==> src/rtl/watch_set_ctrl.sv <==
// watch_set_ctrl
//   Set-mode controller for a 32.768 kHz wristwatch. Two debounced buttons
//   (mode, inc) step through RUN -> SET_H -> SET_M -> RUN, issue +1 hour /
//   +1 minute pulses with long-press auto-repeat, time out back to RUN after
//   an idle period, and blink the digits being edited.
//
// Ports
//   clk_crystal_i  in   crystal clock, all state on rising edge
//   rstn_i         in   async active-low reset
//   bt_mode_i      in   mode button level (1 = pressed)
//   bt_inc_i       in   increment button level (1 = pressed)
//   mode_o         out  2'b00 RUN, 2'b01 SET_H, 2'b10 SET_M
//   run_en_o       out  seconds-divider enable (RUN only)
//   plus_1h_o      out  one-cycle +1 hour pulse
//   plus_1m_o      out  one-cycle +1 minute pulse
//   clr_sec_o      out  one-cycle seconds-divider clear (leaving SET_M by button)
//   blank_h_o      out  blank hour digits
//   blank_m_o      out  blank minute digits
module watch_set_ctrl #(
  parameter int unsigned LONG_PRESS = 32768,
  parameter int unsigned REPEAT     = 8192,
  parameter int unsigned TIMEOUT    = 983040,
  parameter int unsigned BLINK_HALF = 16384
) (
  input  logic       clk_crystal_i,
  input  logic       rstn_i,
  input  logic       bt_mode_i,
  input  logic       bt_inc_i,
  output logic [1:0] mode_o,
  output logic       run_en_o,
  output logic       plus_1h_o,
  output logic       plus_1m_o,
  output logic       clr_sec_o,
  output logic       blank_h_o,
  output logic       blank_m_o
);

  localparam int CW = 20;
  localparam logic [CW-1:0] LP_C = CW'(LONG_PRESS);
  localparam logic [CW-1:0] RP_C = CW'(REPEAT);
  localparam logic [CW-1:0] TO_C = CW'(TIMEOUT);
  localparam logic [CW-1:0] BH_C = CW'(BLINK_HALF);

  typedef enum logic [1:0] {
    S_RUN   = 2'b00,
    S_SET_H = 2'b01,
    S_SET_M = 2'b10
  } state_t;

  state_t        r_state;
  logic          r_started;   // low for the first cycle after reset
  logic          r_mode_prev;
  logic          r_inc_prev;
  logic [CW-1:0] r_hold;      // cycles inc held since its edge, stops at LONG_PRESS
  logic [CW-1:0] r_rep;       // 0 = not repeating, else 1..REPEAT
  logic [CW-1:0] r_idle;
  logic [CW-1:0] r_blink;
  logic          r_phase;
  logic          r_run_en;
  logic          r_plus_1h;
  logic          r_plus_1m;
  logic          r_clr_sec;
  logic          r_blank_h;
  logic          r_blank_m;

  logic   w_mode_edge;
  logic   w_inc_edge;
  logic   w_in_set;
  logic   w_timeout;
  logic   w_fire_rpt;
  logic   w_fire;
  logic   w_state_chg;
  state_t w_next;

  // The first cycle after reset only samples the button levels, so a button
  // held through reset release never looks like a fresh press.
  assign w_mode_edge = r_started & bt_mode_i & ~r_mode_prev;
  assign w_inc_edge  = r_started & bt_inc_i  & ~r_inc_prev;
  assign w_in_set    = (r_state != S_RUN);
  assign w_timeout   = w_in_set & (r_idle == TO_C);

  // Repeat fires once when the hold count first reaches LONG_PRESS (r_rep
  // still 0), then each time r_rep cycles round to REPEAT.
  assign w_fire_rpt  = w_in_set & bt_inc_i & ~w_mode_edge &
                       (((r_hold == LP_C) && (r_rep == '0)) || (r_rep == RP_C));
  // A mode edge always wins over any increment in the same cycle.
  assign w_fire      = w_in_set & ~w_mode_edge & (w_inc_edge | w_fire_rpt);

  always_comb begin
    w_next = r_state;
    if (w_mode_edge) begin
      case (r_state)
        S_RUN:   w_next = S_SET_H;
        S_SET_H: w_next = S_SET_M;
        default: w_next = S_RUN;
      endcase
    end else if (w_timeout) begin
      w_next = S_RUN;
    end
  end

  assign w_state_chg = (w_next != r_state);

  always_ff @(posedge clk_crystal_i or negedge rstn_i) begin
    if (!rstn_i) begin
      r_state     <= S_RUN;
      r_started   <= 1'b0;
      r_mode_prev <= 1'b0;
      r_inc_prev  <= 1'b0;
      r_hold      <= '0;
      r_rep       <= '0;
      r_idle      <= '0;
      r_blink     <= '0;
      r_phase     <= 1'b0;
      r_run_en    <= 1'b1;
      r_plus_1h   <= 1'b0;
      r_plus_1m   <= 1'b0;
      r_clr_sec   <= 1'b0;
      r_blank_h   <= 1'b0;
      r_blank_m   <= 1'b0;
    end else begin
      r_started   <= 1'b1;
      r_mode_prev <= bt_mode_i;
      r_inc_prev  <= bt_inc_i;

      r_state     <= w_next;
      r_run_en    <= (w_next == S_RUN);
      // Only a button-driven exit from SET_M restarts the seconds; a timeout
      // exit does not.
      r_clr_sec   <= w_mode_edge & (r_state == S_SET_M);
      r_plus_1h   <= w_fire & (r_state == S_SET_H);
      r_plus_1m   <= w_fire & (r_state == S_SET_M);
      r_blank_h   <= (r_state == S_SET_H) & r_phase & ~bt_inc_i;
      r_blank_m   <= (r_state == S_SET_M) & r_phase & ~bt_inc_i;

      // Hold / repeat. Counting only starts from an inc edge (r_hold=1), so a
      // button still held across a state change stays inert until re-pressed.
      if (w_state_chg || !w_in_set || !bt_inc_i) begin
        r_hold <= '0;
        r_rep  <= '0;
      end else if (w_inc_edge) begin
        r_hold <= {{(CW-1){1'b0}}, 1'b1};
        r_rep  <= '0;
      end else if (r_hold != '0) begin
        if (r_hold < LP_C) r_hold <= r_hold + 1'b1;
        if (w_fire_rpt)
          r_rep <= {{(CW-1){1'b0}}, 1'b1};
        else if ((r_rep != '0) && (r_rep < RP_C))
          r_rep <= r_rep + 1'b1;
      end

      // Idle counter saturates at TIMEOUT; reaching it forces the state back
      // to RUN, which clears it again.
      if (w_state_chg || !w_in_set || w_mode_edge || w_inc_edge || bt_inc_i)
        r_idle <= '0;
      else if (r_idle < TO_C)
        r_idle <= r_idle + 1'b1;

      if (r_blink >= (BH_C - 1'b1)) begin
        r_blink <= '0;
        r_phase <= ~r_phase;
      end else begin
        r_blink <= r_blink + 1'b1;
      end
    end
  end

  assign mode_o    = r_state;
  assign run_en_o  = r_run_en;
  assign plus_1h_o = r_plus_1h;
  assign plus_1m_o = r_plus_1m;
  assign clr_sec_o = r_clr_sec;
  assign blank_h_o = r_blank_h;
  assign blank_m_o = r_blank_m;

endmodule
==> config.mk <==
export PLATFORM = asap7
export DESIGN_NAME = watch_set_ctrl
export DESIGN_NICKNAME = d
export VERILOG_FILES = /design/src/rtl/watch_set_ctrl.sv
export SDC_FILE = /design/constraint.sdc
export NUM_CORES = 1
export LEC_CHECK = 0
export ABC_AREA = 0
export BUFFER_PORTS_ARGS = -buffer_cell BUFx2_ASAP7_75t_R
export CORE_ASPECT_RATIO = 1.5
export CORE_UTILIZATION = 50
export CORNER = BC
export CTS_CLUSTER_SIZE = 10
export DETAILED_ROUTE_END_ITERATION = 7
export GPL_ROUTABILITY_DRIVEN = 0
export GPL_TIMING_DRIVEN = 0
export PLACE_DENSITY = 0.69
export SLEW_MARGIN = 20
export SYNTH_ARGS = -nofsm -noshare
export SYNTH_HDL_FRONTEND = slang
export SYNTH_SLANG_ARGS = --single-unit
==> constraint.sdc <==
# times in ps, capacitances in fF
create_clock -name clk_crystal_i -period 270 [get_ports clk_crystal_i]
set_input_delay 13.5 -clock clk_crystal_i [delete_from_list [all_inputs] [get_ports clk_crystal_i]]
set_output_delay 13.5 -clock clk_crystal_i [all_outputs]
set_load 0.5 [all_outputs]
* Yosys cells after proc, flatten, opt, wreduce, memory -nomap -nowiden
Index checks and enable logic that the tools add are counted.
** Storage, ports and cells
- Register bits :: 92
- Input bits :: 4
- Logic and storage cells :: 89
** Operators by class
- Add/subtract/negate cells :: 4
- Magnitude comparators :: 4
- Equal/unequal tests :: 6
- Multiplexer cells :: 15
- Bitwise gates (word level) :: 23
- Reduce and logical (&&, ||, !) cells :: 22
** Operators with widths (count)
- $mux W20 :: 12
- $add A20 B1 Y20 const B :: 4
- $reduce_bool A20 Y1 :: 2
- $eq A20 B14 Y1 const B :: 1
- $eq A20 B16 Y1 const B :: 1
- $eq A20 B20 Y1 const B :: 1
- $ge A20 B14 Y1 const B :: 1
- $logic_not A20 Y1 :: 1
- $lt A20 B14 Y1 const B :: 1
- $lt A20 B16 Y1 const B :: 1
- $lt A20 B20 Y1 const B :: 1
- $and A1 B1 Y1 :: 17
- $logic_or A1 B1 Y1 :: 6
- $reduce_bool A3 Y1 :: 2
- $not A1 Y1 :: 5
- $logic_not A2 Y1 :: 2
- $mux W2 :: 2
- $pmux W2 S2 :: 1
- $reduce_and A2 Y1 :: 2
- $reduce_bool A2 Y1 :: 2
- $reduce_bool A4 Y1 :: 1
- $eq A2 B1 Y1 const B :: 1
- $eq A2 B2 Y1 const B :: 1
- $logic_and A1 B1 Y1 :: 2
- other kinds (3) :: 4

* Logic depth before layout (Yosys ltp)
Gate-level depths: netlist of run 1.
- Word-level depth :: 10
- Mapped depth :: 8

* Worst setup path before layout of run 1
OpenSTA, ideal clock, no wires.
- Path type :: register to register
- Start :: register r_blink[0]
- End :: register r_phase
- Library setup time :: 14.7 ps
- Data arrival time :: 230.2 ps
- Required time :: 255.3 ps
- Slack :: 25.1 ps
- Cell stages (with the launch flop) :: 7
- Clock period less this slack :: 244.9 ps
- Path through :: DFFASRHQNx1 -> OR5x1 -> OR4x1 -> OR4x1 -> OR2x2 -> OR3x1 -> XOR2x2
** Between the ends
- Word-level cells in the longest chain between the ends :: 1
** RTL lines
- start: declaration :: line 57 : logic [CW-1:0] r_blink;
- start signal: assignment :: line 163 : r_blink <= r_blink + 1'b1;
- $ge A20 B14 Y1 :: line 159 : if (r_blink >= (BH_C - 1'b1)) begin
- end signal: assignment :: line 161 : r_phase <= ~r_phase;
- end: declaration :: line 58 : logic r_phase;
Every way passes these cells.
A chain may end at the register's enable or synchronous reset.

* Final worst setup path of run 1
Ends and elaborated chain as after synthesis.

==> results.yml, run 1 <==
synth:
  seq_area_frac_synth_pct: 50.4
  yosysWarnings: 1
  yosysMostFrequentCell: "DFFASRHQNx1"
  syn_avg_cell_area_um2: 0.158
  syn-cell-area_um2: 64.6
  ys.flop_type: "DFFASRHQNx1"
  ys_seq_elements: 86
  synthTopCellsByArea: "DFFASRHQNx1 50%, XOR2x2 5.2%, OAI21x1 4.1%"
  yosys-top-cells-count: "86 x DFFASRHQNx1, 30 x INVx1, 29 x AND3x1, 28 x AND2x2"
  yosysTopAreaCell: "DFFASRHQNx1"
  yosysTopAreaCellShare_pct: 50.4
  async_flop_share_pct: 100
  netlist_instances: 408
  yosys.cell_types.count: 33
sta:
  fmax_mhz: 3850
  finalClockSkew_ps: 3.90
  relSlewSlack_pct: 72.0
  period_share_pct: 96.2
  tns_ps: 0
  hold_violations: 0
  finalSetupViolations: 0
  worst_pin_slew_ps: 89.7
  fin_crit_ps: 260
  report.final.slew_viol_count: 0
  rsz0062_at_grt: "false"
critical_path:
  cp_slowest_cell: "DFFASRHQNx1"
  r2r_start: "r_blink[0]"
  start_kind: "flip-flop"
  crit_path_frequent_cell: "OR4x1"
  crit_arrival_ps: 295
  cpLargestDelayFamily: "simple AND/OR/NAND/NOR gates"
  reg2regPathDepth: 6
  critPathRequiredTime_ps: 306
  r2r-end: "r_phase"
  cp_num_buf_inv: 0
  crit_chain: "OR5x1 > OR4x1 > OR4x1 > OR2x2 > OR3x1 > XOR2x2"
  crit_fanout: 5
  cp-end-kind: "flip-flop"
  r2r_slack_ps: 10
  slowest_delay_ps: 57
  path_class: "reg2reg"
floorplanning:
  start_util_pct: 50.8
  core_um2: 127
  ios: 12
  fp.dieH_um: 15.9
  row_count: 51
  dieWidth_um: 11.3
  die-area_um2: 180
grt:
  track_usage_pct: 7.88
  grt-ovfl-total: 0
  grt_pass1_vias: 3960
  grt_max_degree: 35
  grt_pass1_wl_um: 1810
routing:
  postRouteAntennaNets: 0
  wl_per_cell_um: 1.68
  drt_wl_total_um: 1070
  vias_per_cell: 6.41
  drt_iter0_markers: 106
  dr.pass1.iters: 2
  route.detailed.drc: 0
  vias: 4074
outcome:
  outcome: "complete, no violations"
worst_hold_path:
  holdPathStages: 4
  min_path_type: "in2reg"
  min_from: "bt_inc_i"
  min_to: "r_inc_prev"
cells_and_area:
  synthToLayoutAreaGrowth_pct: 16.7
  stdcell_count: 636
  diodes: 0
  finalInstanceArea_um2: 75.4
  drive_gt1_share_pct: 28.3
  nets: 533
place:
  port-buffer-count: 11
  dpl_cell_area_um2: 72.8
  dp.cells: 609
  hpwl_um: 791
clock_tree:
  clock_latency_ps: 48
  clk_pin_slew_ps: 21
  ctsLongestPathBuffers: 2
  cts_htree_levels: 3
  clock_sinks: 86
  numCtsBuffers: 9
  cts-root-buf: "BUFx4"
  cts_tree: "built"
pwr:
  p_per_area_mw_per_mm2: 10300
  p_leak_uw: 0.0363
  vdd_ir_drop_max_mv: 4.56
job:
  drv_cap: 0
==> stage by stage <==
step	utilization [%]	power [uW]	hold slack, ps	setup WS, ps
after floorplan	-	431	-12.3	25.1
after global placement	56.8	466	17.5	15.8
after detailed placement	57.3	471	17.5	14.5
after CTS	59.3	783	6.19	9.93
after global routing	59.3	804	6.37	2.38
final	59.3	777	8.13	10.3
==> how the worst max path moves through the flow <==
stage | from | to | slack, ps | cells past startpoint
CTS | r_blink[0] | r_phase | 10 | 6
global placement | r_blink[0] | r_phase | 16 | 6
detailed placement | r_blink[0] | r_phase | 14 | 6
global route | r_blink[0] | r_phase | 2 | 6
floorplan | r_blink[0] | r_phase | 25 | 6
finish | r_blink[0] | r_phase | 10 | 6
==> metal layers <==
metal	GRT usage [%]	routed length, um
M7	0	0
M4	1.80	52
M5	2.18	22
M6	0	0
M3	18.1	624
M2	15.9	370
==> placed cells by master, fill, tap and decap left out, types with 7 or more instances in the layout <==
cell,synthesis,layout
BUFx2,12,34
AO21x1,9,9
AND4x1,21,21
OA211x2,10,10
OR3x1,18,18
INVx1,30,30
AND5x1,7,7
OR2x2,13,13
OAI21x1,23,23
NAND2x1,19,19
AND2x2,28,28
NOR2x1,23,23
DFFASRHQNx1,86,86
XOR2x2,21,21
TIEHIx1,1,87
XNOR2x2,8,8
OA21x2,7,7
OR4x1,19,19
BUFx4,0,9
AND3x1,29,29
==> power breakdown <==
| part | leakage [uW] | switching, uW | internal (uW) |
|---|---|---|---|
| combinational | 0.0261 | 103 | 59.4 |
| clock | 0.00144 | 177 | 135 |
| sequential | 0.00876 | 10.7 | 292 |
| total | 0.0363 | 290 | 487 |
==> registers in the layout (all words and copies together) (netlist names) <==
name / count
r_hold: 20
blank_h_o: 1
r_started: 1
run_en_o: 1
r_mode_prev: 1
r_idle: 20
r_inc_prev: 1
clr_sec_o: 1
r_phase: 1
mode_o: 2
r_rep: 20
r_blink: 14
plus_1m_o: 1
plus_1h_o: 1
blank_m_o: 1
==> worst min-delay path: stages <==
cell and delay [ps]:
BUFx2 10, BUFx2 12, BUFx2 16, BUFx2 17
==> final cells by class <==
class,count,area (um^2)
fillers,664,51.7
flip-flops and latches,86,32.6
multi-input cells,276,29.4
tie cells,87,3.81
well taps,102,2.97
repair buffers,24,2.25
clock buffers,11,1.33
plain buffers,15,1.31
inverters,30,1.31
clock inverters,5,0.481
==> cell families after synthesis <==
logic type | synth area share (%)
AO/OA/AOI/OAI | 11.1
AND/OR/NAND/NOR | 27.2
other | 0.0677
XOR/XNOR | 7.19
buffers and inverters | 4.06
flip-flops | 50.4
==> timing repair <==
| action | in CTS | in global routing |
|---|---|---|
| setup buffers | 0 | 0 |
| hold buffers | 11 | 0 |
| endpoints found under the hold margin | 35 | 0 |
| resized for setup | 0 | 0 |
Power figures use the tool's default switching activity.
==> run 2, diff against run 1 <==
--- a/config.mk
+++ b/config.mk
@@ -5,7 +5,7 @@
 export SDC_FILE = /design/constraint.sdc
 export NUM_CORES = 1
 export LEC_CHECK = 0
-export ABC_AREA = 0
+export ABC_AREA = 1
 export BUFFER_PORTS_ARGS = -buffer_cell BUFx2_ASAP7_75t_R
 export CORE_ASPECT_RATIO = 1.5
 export CORE_UTILIZATION = 50
@@ -14,7 +14,8 @@
 export DETAILED_ROUTE_END_ITERATION = 7
 export GPL_ROUTABILITY_DRIVEN = 0
 export GPL_TIMING_DRIVEN = 0
-export PLACE_DENSITY = 0.69
+export PLACE_DENSITY = 0.75
+export RECOVER_POWER = 25
 export SLEW_MARGIN = 20
 export SYNTH_ARGS = -nofsm -noshare
 export SYNTH_HDL_FRONTEND = slang
==> results.yml, run 2 <==
clock_tree:
  cts_tree: "built"
  numCtsBuffers: 9
  cts_htree_levels: 3
  post-cts-setup-buffer-count: 0
  clock_latency_ps: 49
  clk_pin_slew_ps: 22
  ctsLongestPathBuffers: 2
  clock_sinks: 86
  cts-root-buf: "BUFx4"
outcome:
  outcome: "complete, no violations"
place:
  hpwl_um: 995
  port-buffer-count: 11
  place_ws_ps: 17.1
routing:
  wl_per_cell_um: 1.61
  route.detailed.drc: 0
  drt_iter0_markers: 100
  vias: 4892
  postRouteAntennaNets: 0
  vias_per_cell: 6.14
  drt_wl_total_um: 1280
  dr.pass1.iters: 4
floorplanning:
  die-area_um2: 211
  row_count: 56
  start_util_pct: 50.9
  ios: 12
  core_um2: 153
  fp.dieH_um: 17.3
  dieWidth_um: 12.2
grt:
  track_usage_pct: 7.81
  grt_pass1_vias: 4776
  grt_max_degree: 29
  grt_pass1_wl_um: 2190
  grt-ovfl-total: 0
critical_path:
  critPathRequiredTime_ps: 306
  cp_slowest_cell: "DFFASRHQNx1"
  crit_fanout: 10
  reg2regPathDepth: 10
  r2r-end: "r_rep[10]"
  crit_start: "r_rep[7]"
  path_class: "reg2reg"
  slowest_delay_ps: 62
  cpLargestDelayFamily: "simple AND/OR/NAND/NOR gates"
  r2r_slack_ps: 11
  cp_num_buf_inv: 1
  r2r_start: "r_rep[7]"
  crit_arrival_ps: 295
  crit_chain: "NAND2x1 > NOR2x1 > NAND2x2 > NOR2x2 > NAND2x2 > OAI21x1 > OAI21x1 > BUFx12f > NAND3x1 > NAND2x1"
  cp-end-kind: "flip-flop"
  start_kind: "flip-flop"
cells_and_area:
  num-fill-cells: 792
  final_common_cell: "TIEHIx1"
  reg_top3: "r_hold x20, r_idle x20, r_rep x20"
  drive_gt1_share_pct: 17.4
  finish.utilization_pct: 58.0
  synthToLayoutAreaGrowth_pct: 13.9
  layout_common_cells: "87 x TIEHIx1, 86 x DFFASRHQNx1, 82 x NAND2x1, 78 x INVx1, 74 x NOR2x1"
  diodes: 0
  nets: 684
synth:
  seq_area_frac_synth_pct: 41.7
  syn_avg_cell_area_um2: 0.140
  netlist_instances: 559
  ys.flop_type: "DFFASRHQNx1"
  yosysMostFrequentCell: "DFFASRHQNx1"
  yosysWarnings: 1
  syn-cell-area_um2: 78.2
  ys_seq_elements: 86
  synthTopCellsByArea: "DFFASRHQNx1 42%, NAND2x1 9.2%, NOR2x1 8.3%"
  async_flop_share_pct: 100
  yosysTopAreaCellShare_pct: 41.7
  yosysTopAreaCell: "DFFASRHQNx1"
  yosys.cell_types.count: 32
  yosys-top-cells-count: "86 x DFFASRHQNx1, 82 x NAND2x1, 78 x INVx1, 74 x NOR2x1, 38 x OAI21x1"
sta:
  worst_pin_slew_ps: 81.9
  fmax_mhz: 3860
  report.final.slew_viol_count: 0
  fin_crit_ps: 259
  tns_ps: 0
  period_share_pct: 95.9
  final.setup.worst_slack_ps: 11.1
  hold_violations: 0
  finalSetupViolations: 0
  finalClockSkew_ps: 3.79
  rsz0062_at_grt: "false"
  relSlewSlack_pct: 74.4
job:
  drv_cap: 0
worst_hold_path:
  holdPathStages: 4
  min_path_type: "in2reg"
  min_to: "r_mode_prev"
  min_from: "bt_mode_i"
pwr:
  p_total_uw: 842
  p_per_area_mw_per_mm2: 9460
  p_leak_uw: 0.0425
  vdd_ir_drop_max_mv: 3.57
-- run 2: cell types whose count changed in the layout (fill, tap and decap cells not counted), sizes merged, moves of 12 or more --
cell   change
AND2      -12
AND4      -12
AOI21     +24
INV       +51
NAND2     +73
NAND3     +18
NOR2      +58
OAI21     +15
OR2       -13
OR3       -20
-- run 2: layout make-up --
| class | count | area (um^2) | area share, % |
|---|---|---|---|
| plain buffers | 15 | 1.71 | 1.92 |
| clock buffers | 9 | 0.919 | 1.03 |
| clock inverters | 7 | 0.889 | 0.999 |
| inverters | 80 | 3.56 | 4.00 |
| multi-input cells | 377 | 40.3 | 45.3 |
| flip-flops and latches | 86 | 32.6 | 36.6 |
| well taps | 112 | 3.27 | 3.67 |
| tie cells | 87 | 3.81 | 4.27 |
| repair buffers | 24 | 2.00 | 2.24 |
-- run 2: tightest hold or removal path, delay by kind of cell --
family,cells,cell delay [ps]
buf+inv,4,51
-- run 2: layer usage --
metal	routed length, um	track usage (%)
M5	28	2.08
M7	0	0
M6	0	0
M2	451	16.2
M3	736	17.8
M4	66	1.71
-- run 2: cells by family (layout without fill, tap and decap cells) --
| logic type | after synthesis | in the layout | share of synthesized area [%] |
|---|---|---|---|
| flops | 86 | 86 | 41.7 |
| simple gates | 266 | 266 | 34.5 |
| buf+inv | 95 | 135 | 6.73 |
| compound gates | 95 | 95 | 13.7 |
| xor+xnor | 16 | 16 | 3.28 |
| other cells | 1 | 87 | 0.0559 |
-- run 2: worst max-delay path by stage --
stage	end	slack, ps	depth (start not counted)
floorplan	r_rep[7]	37	10
global placement	r_rep[7]	19	10
CTS	r_rep[13]	12	10
finish	r_rep[10]	11	10
detailed placement	r_rep[7]	17	10
global route	r_rep[9]	2	10
-- run 2: metrics by stage --
step | hold WS, ps | instance area (um^2) | instances
2_1_floorplan | -12.3 | 82.0 | 645
3_3_place_gp | 18.2 | 86.0 | 768
3_5_place_dp | 18.5 | 86.9 | 771
4_1_cts | 0.669 | 89.5 | 797
5_1_grt | 0.118 | 89.0 | 797
6_report | 1.69 | 89.0 | 797
-- run 2: what timing repair did --
item | in CTS | in global routing
hold endpoints to repair | 23 | 0
hold buffers | 10 | 0
resized for setup | 0 | 0
setup endpoints to repair | 0 | 0
-- run 2: power breakdown --
part | total, uW | internal [uW] | leakage (uW) | switching (uW)
Combinational | 245 | 71.4 | 0.0325 | 173
Clock | 288 | 100 | 0.00121 | 187
Sequential | 310 | 295 | 0.00876 | 15.0
Total | 842 | 466 | 0.0425 | 376
==> run 3, diff against run 2 <==
--- a/config.mk
+++ b/config.mk
@@ -14,6 +14,7 @@
 export DETAILED_ROUTE_END_ITERATION = 7
 export GPL_ROUTABILITY_DRIVEN = 0
 export GPL_TIMING_DRIVEN = 0
+export HOLD_SLACK_MARGIN = 12.0
 export PLACE_DENSITY = 0.75
 export RECOVER_POWER = 25
 export SLEW_MARGIN = 20
==> results.yml, run 3 (same netlist as run 2, synthesis figures left out) <==
cells_and_area:
  reg_top3: "r_hold x20, r_idle x20, r_rep x20"
  nets: 688
  finalInstanceArea_um2: 89.3
  num-fill-cells: 793
  diodes: 0
  regArea_um2: 32.6
  final_common_cell: "TIEHIx1"
  layout_common_cells: "87 x TIEHIx1, 86 x DFFASRHQNx1, 82 x NAND2x1, 78 x INVx1, 74 x NOR2x1"
  drive_gt1_share_pct: 17.9
  synthToLayoutAreaGrowth_pct: 14.2
  multi_input_area_um2: 40.3
  stdcell_count: 801
sta:
  worst_pin_slew_ps: 83.5
  fmax_mhz: 3860
  tns_ps: 0
  period_share_pct: 95.9
  finalClockSkew_ps: 4.50
  report.final.slew_viol_count: 0
  holdWs_ps: 14.9
  fin_crit_ps: 259
  rsz0062_at_grt: "false"
  finalSetupViolations: 0
  hold_violations: 0
  relSlewSlack_pct: 73.9
critical_path:
  slowest_delay_ps: 62
  cp_slowest_cell: "DFFASRHQNx1"
  critPathRequiredTime_ps: 306
  cp-end-kind: "flip-flop"
  r2r_slack_ps: 11
  crit_fanout: 10
  reg2regPathDepth: 10
  crit_chain: "NAND2x1 > NOR2x1 > NAND2x2 > NOR2x2 > NAND2x2 > OAI21x1 > OAI21x1 > BUFx12f > NAND3x1 > NAND2x1"
  path_class: "reg2reg"
  start_kind: "flip-flop"
  crit_arrival_ps: 295
clock_tree:
  cts_htree_levels: 3
  clock_latency_ps: 50
  cts_resized: 0
  hold_buffers: 14
  clock_sinks: 86
  ctsLongestPathBuffers: 2
  post-cts-setup-buffer-count: 0
  cts_tree: "built"
  clk_pin_slew_ps: 23
  cts-root-buf: "BUFx4"
  numCtsBuffers: 9
grt:
  grt-ovfl-total: 0
  grt_max_degree: 29
  track_usage_pct: 7.81
  grt_pass1_vias: 4789
  grt_pass1_wl_um: 2190
pwr:
  power_frac_seq_pct: 36.7
  p_int_uw: 467
  p_per_area_mw_per_mm2: 9450
  p_comb_share_pct: 29.1
  power_frac_clock_pct: 34.1
  netSwitchingFraction_pct: 44.6
  p_total_uw: 844
  vdd_ir_drop_max_mv: 3.42
  p_switching_uw: 377
  p_leak_uw: 0.0427
floorplanning:
  ios: 12
  row_count: 56
  dieWidth_um: 12.2
  fp.dieH_um: 17.3
  start_util_pct: 50.9
  die-area_um2: 211
  core_um2: 153
place:
  port-buffer-count: 11
  dp.cells: 771
  hpwl_um: 995
  dpl_cell_area_um2: 86.9
routing:
  vias_per_cell: 6.12
  vias: 4906
  postRouteAntennaNets: 0
  dr.pass1.iters: 4
  drt_wl_total_um: 1280
  wl_per_cell_um: 1.60
  drt_iter0_markers: 100
  route.detailed.drc: 0
outcome:
  outcome: "complete, no violations"
worst_hold_path:
  min_path_type: "in2async"
job:
  drv_cap: 0
run 3: changes by cell type in the layout (fill, tap and decap cells not counted), sizes merged:
cell,before,now
BUF,48,52
run 3: path summary, 6_finish.rpt:
kind,to,startpoint
worst max-delay path,r_rep[10],r_rep[7]
worst min-delay path,r_hold[10],rstn_i
worst max register to register,r_rep[10],r_rep[7]
worst min register to register,r_hold[18],r_hold[18]
max in group asynchronous,r_rep[18],rstn_i
min in group clk_crystal_i,r_inc_prev,bt_inc_i
run 3: metal layers:
layer | track usage, % | up-vias | wire [um]
M3 | 17.8 | 168 | 737
M4 | 1.71 | 29 | 66
M1 | - | 1945 | -
M7 | 0 | - | 0
M5 | 2.08 | 0 | 29
M2 | 16.2 | 2764 | 450
M6 | 0 | 0 | 0
run 3: cell type report:
cell class | count | area share, %
tap | 112 | 3.66
sequential | 86 | 36.5
tie | 87 | 4.26
clock buffer | 9 | 1.03
multi-input combinational | 377 | 45.1
inverter | 80 | 3.98
clock inverter | 7 | 0.996
buffer | 15 | 1.91
timing repair buffer | 28 | 2.56
run 3: through the flow:
step | utilization [%] | setup WS [ps]
after floorplan | - | 36.9
after global placement | 56.1 | 18.6
after detailed placement | 56.6 | 17.1
after CTS | 58.5 | 12.4
after global routing | 58.2 | 2.16
final | 58.2 | 11.1
run 3: power by group through the flow:
stage | logic, uW | registers (uW) | clock network [uW]
floorplan | 196 | 318 | 0
global placement | 237 | 319 | 0
detailed placement | 245 | 319 | 0
CTS | 250 | 310 | 293
global route | 259 | 311 | 306
finish | 246 | 310 | 288
run 3: worst max-delay path: cells and delay by family (launching register included):
| family | cells | cell delay (ps) |
|---|---|---|
| buffers and inverters | 1 | 24 |
| and+or+nand+nor | 7 | 95 |
| DFF | 1 | 62 |
| AOI/OAI and AO/OA | 2 | 57 |
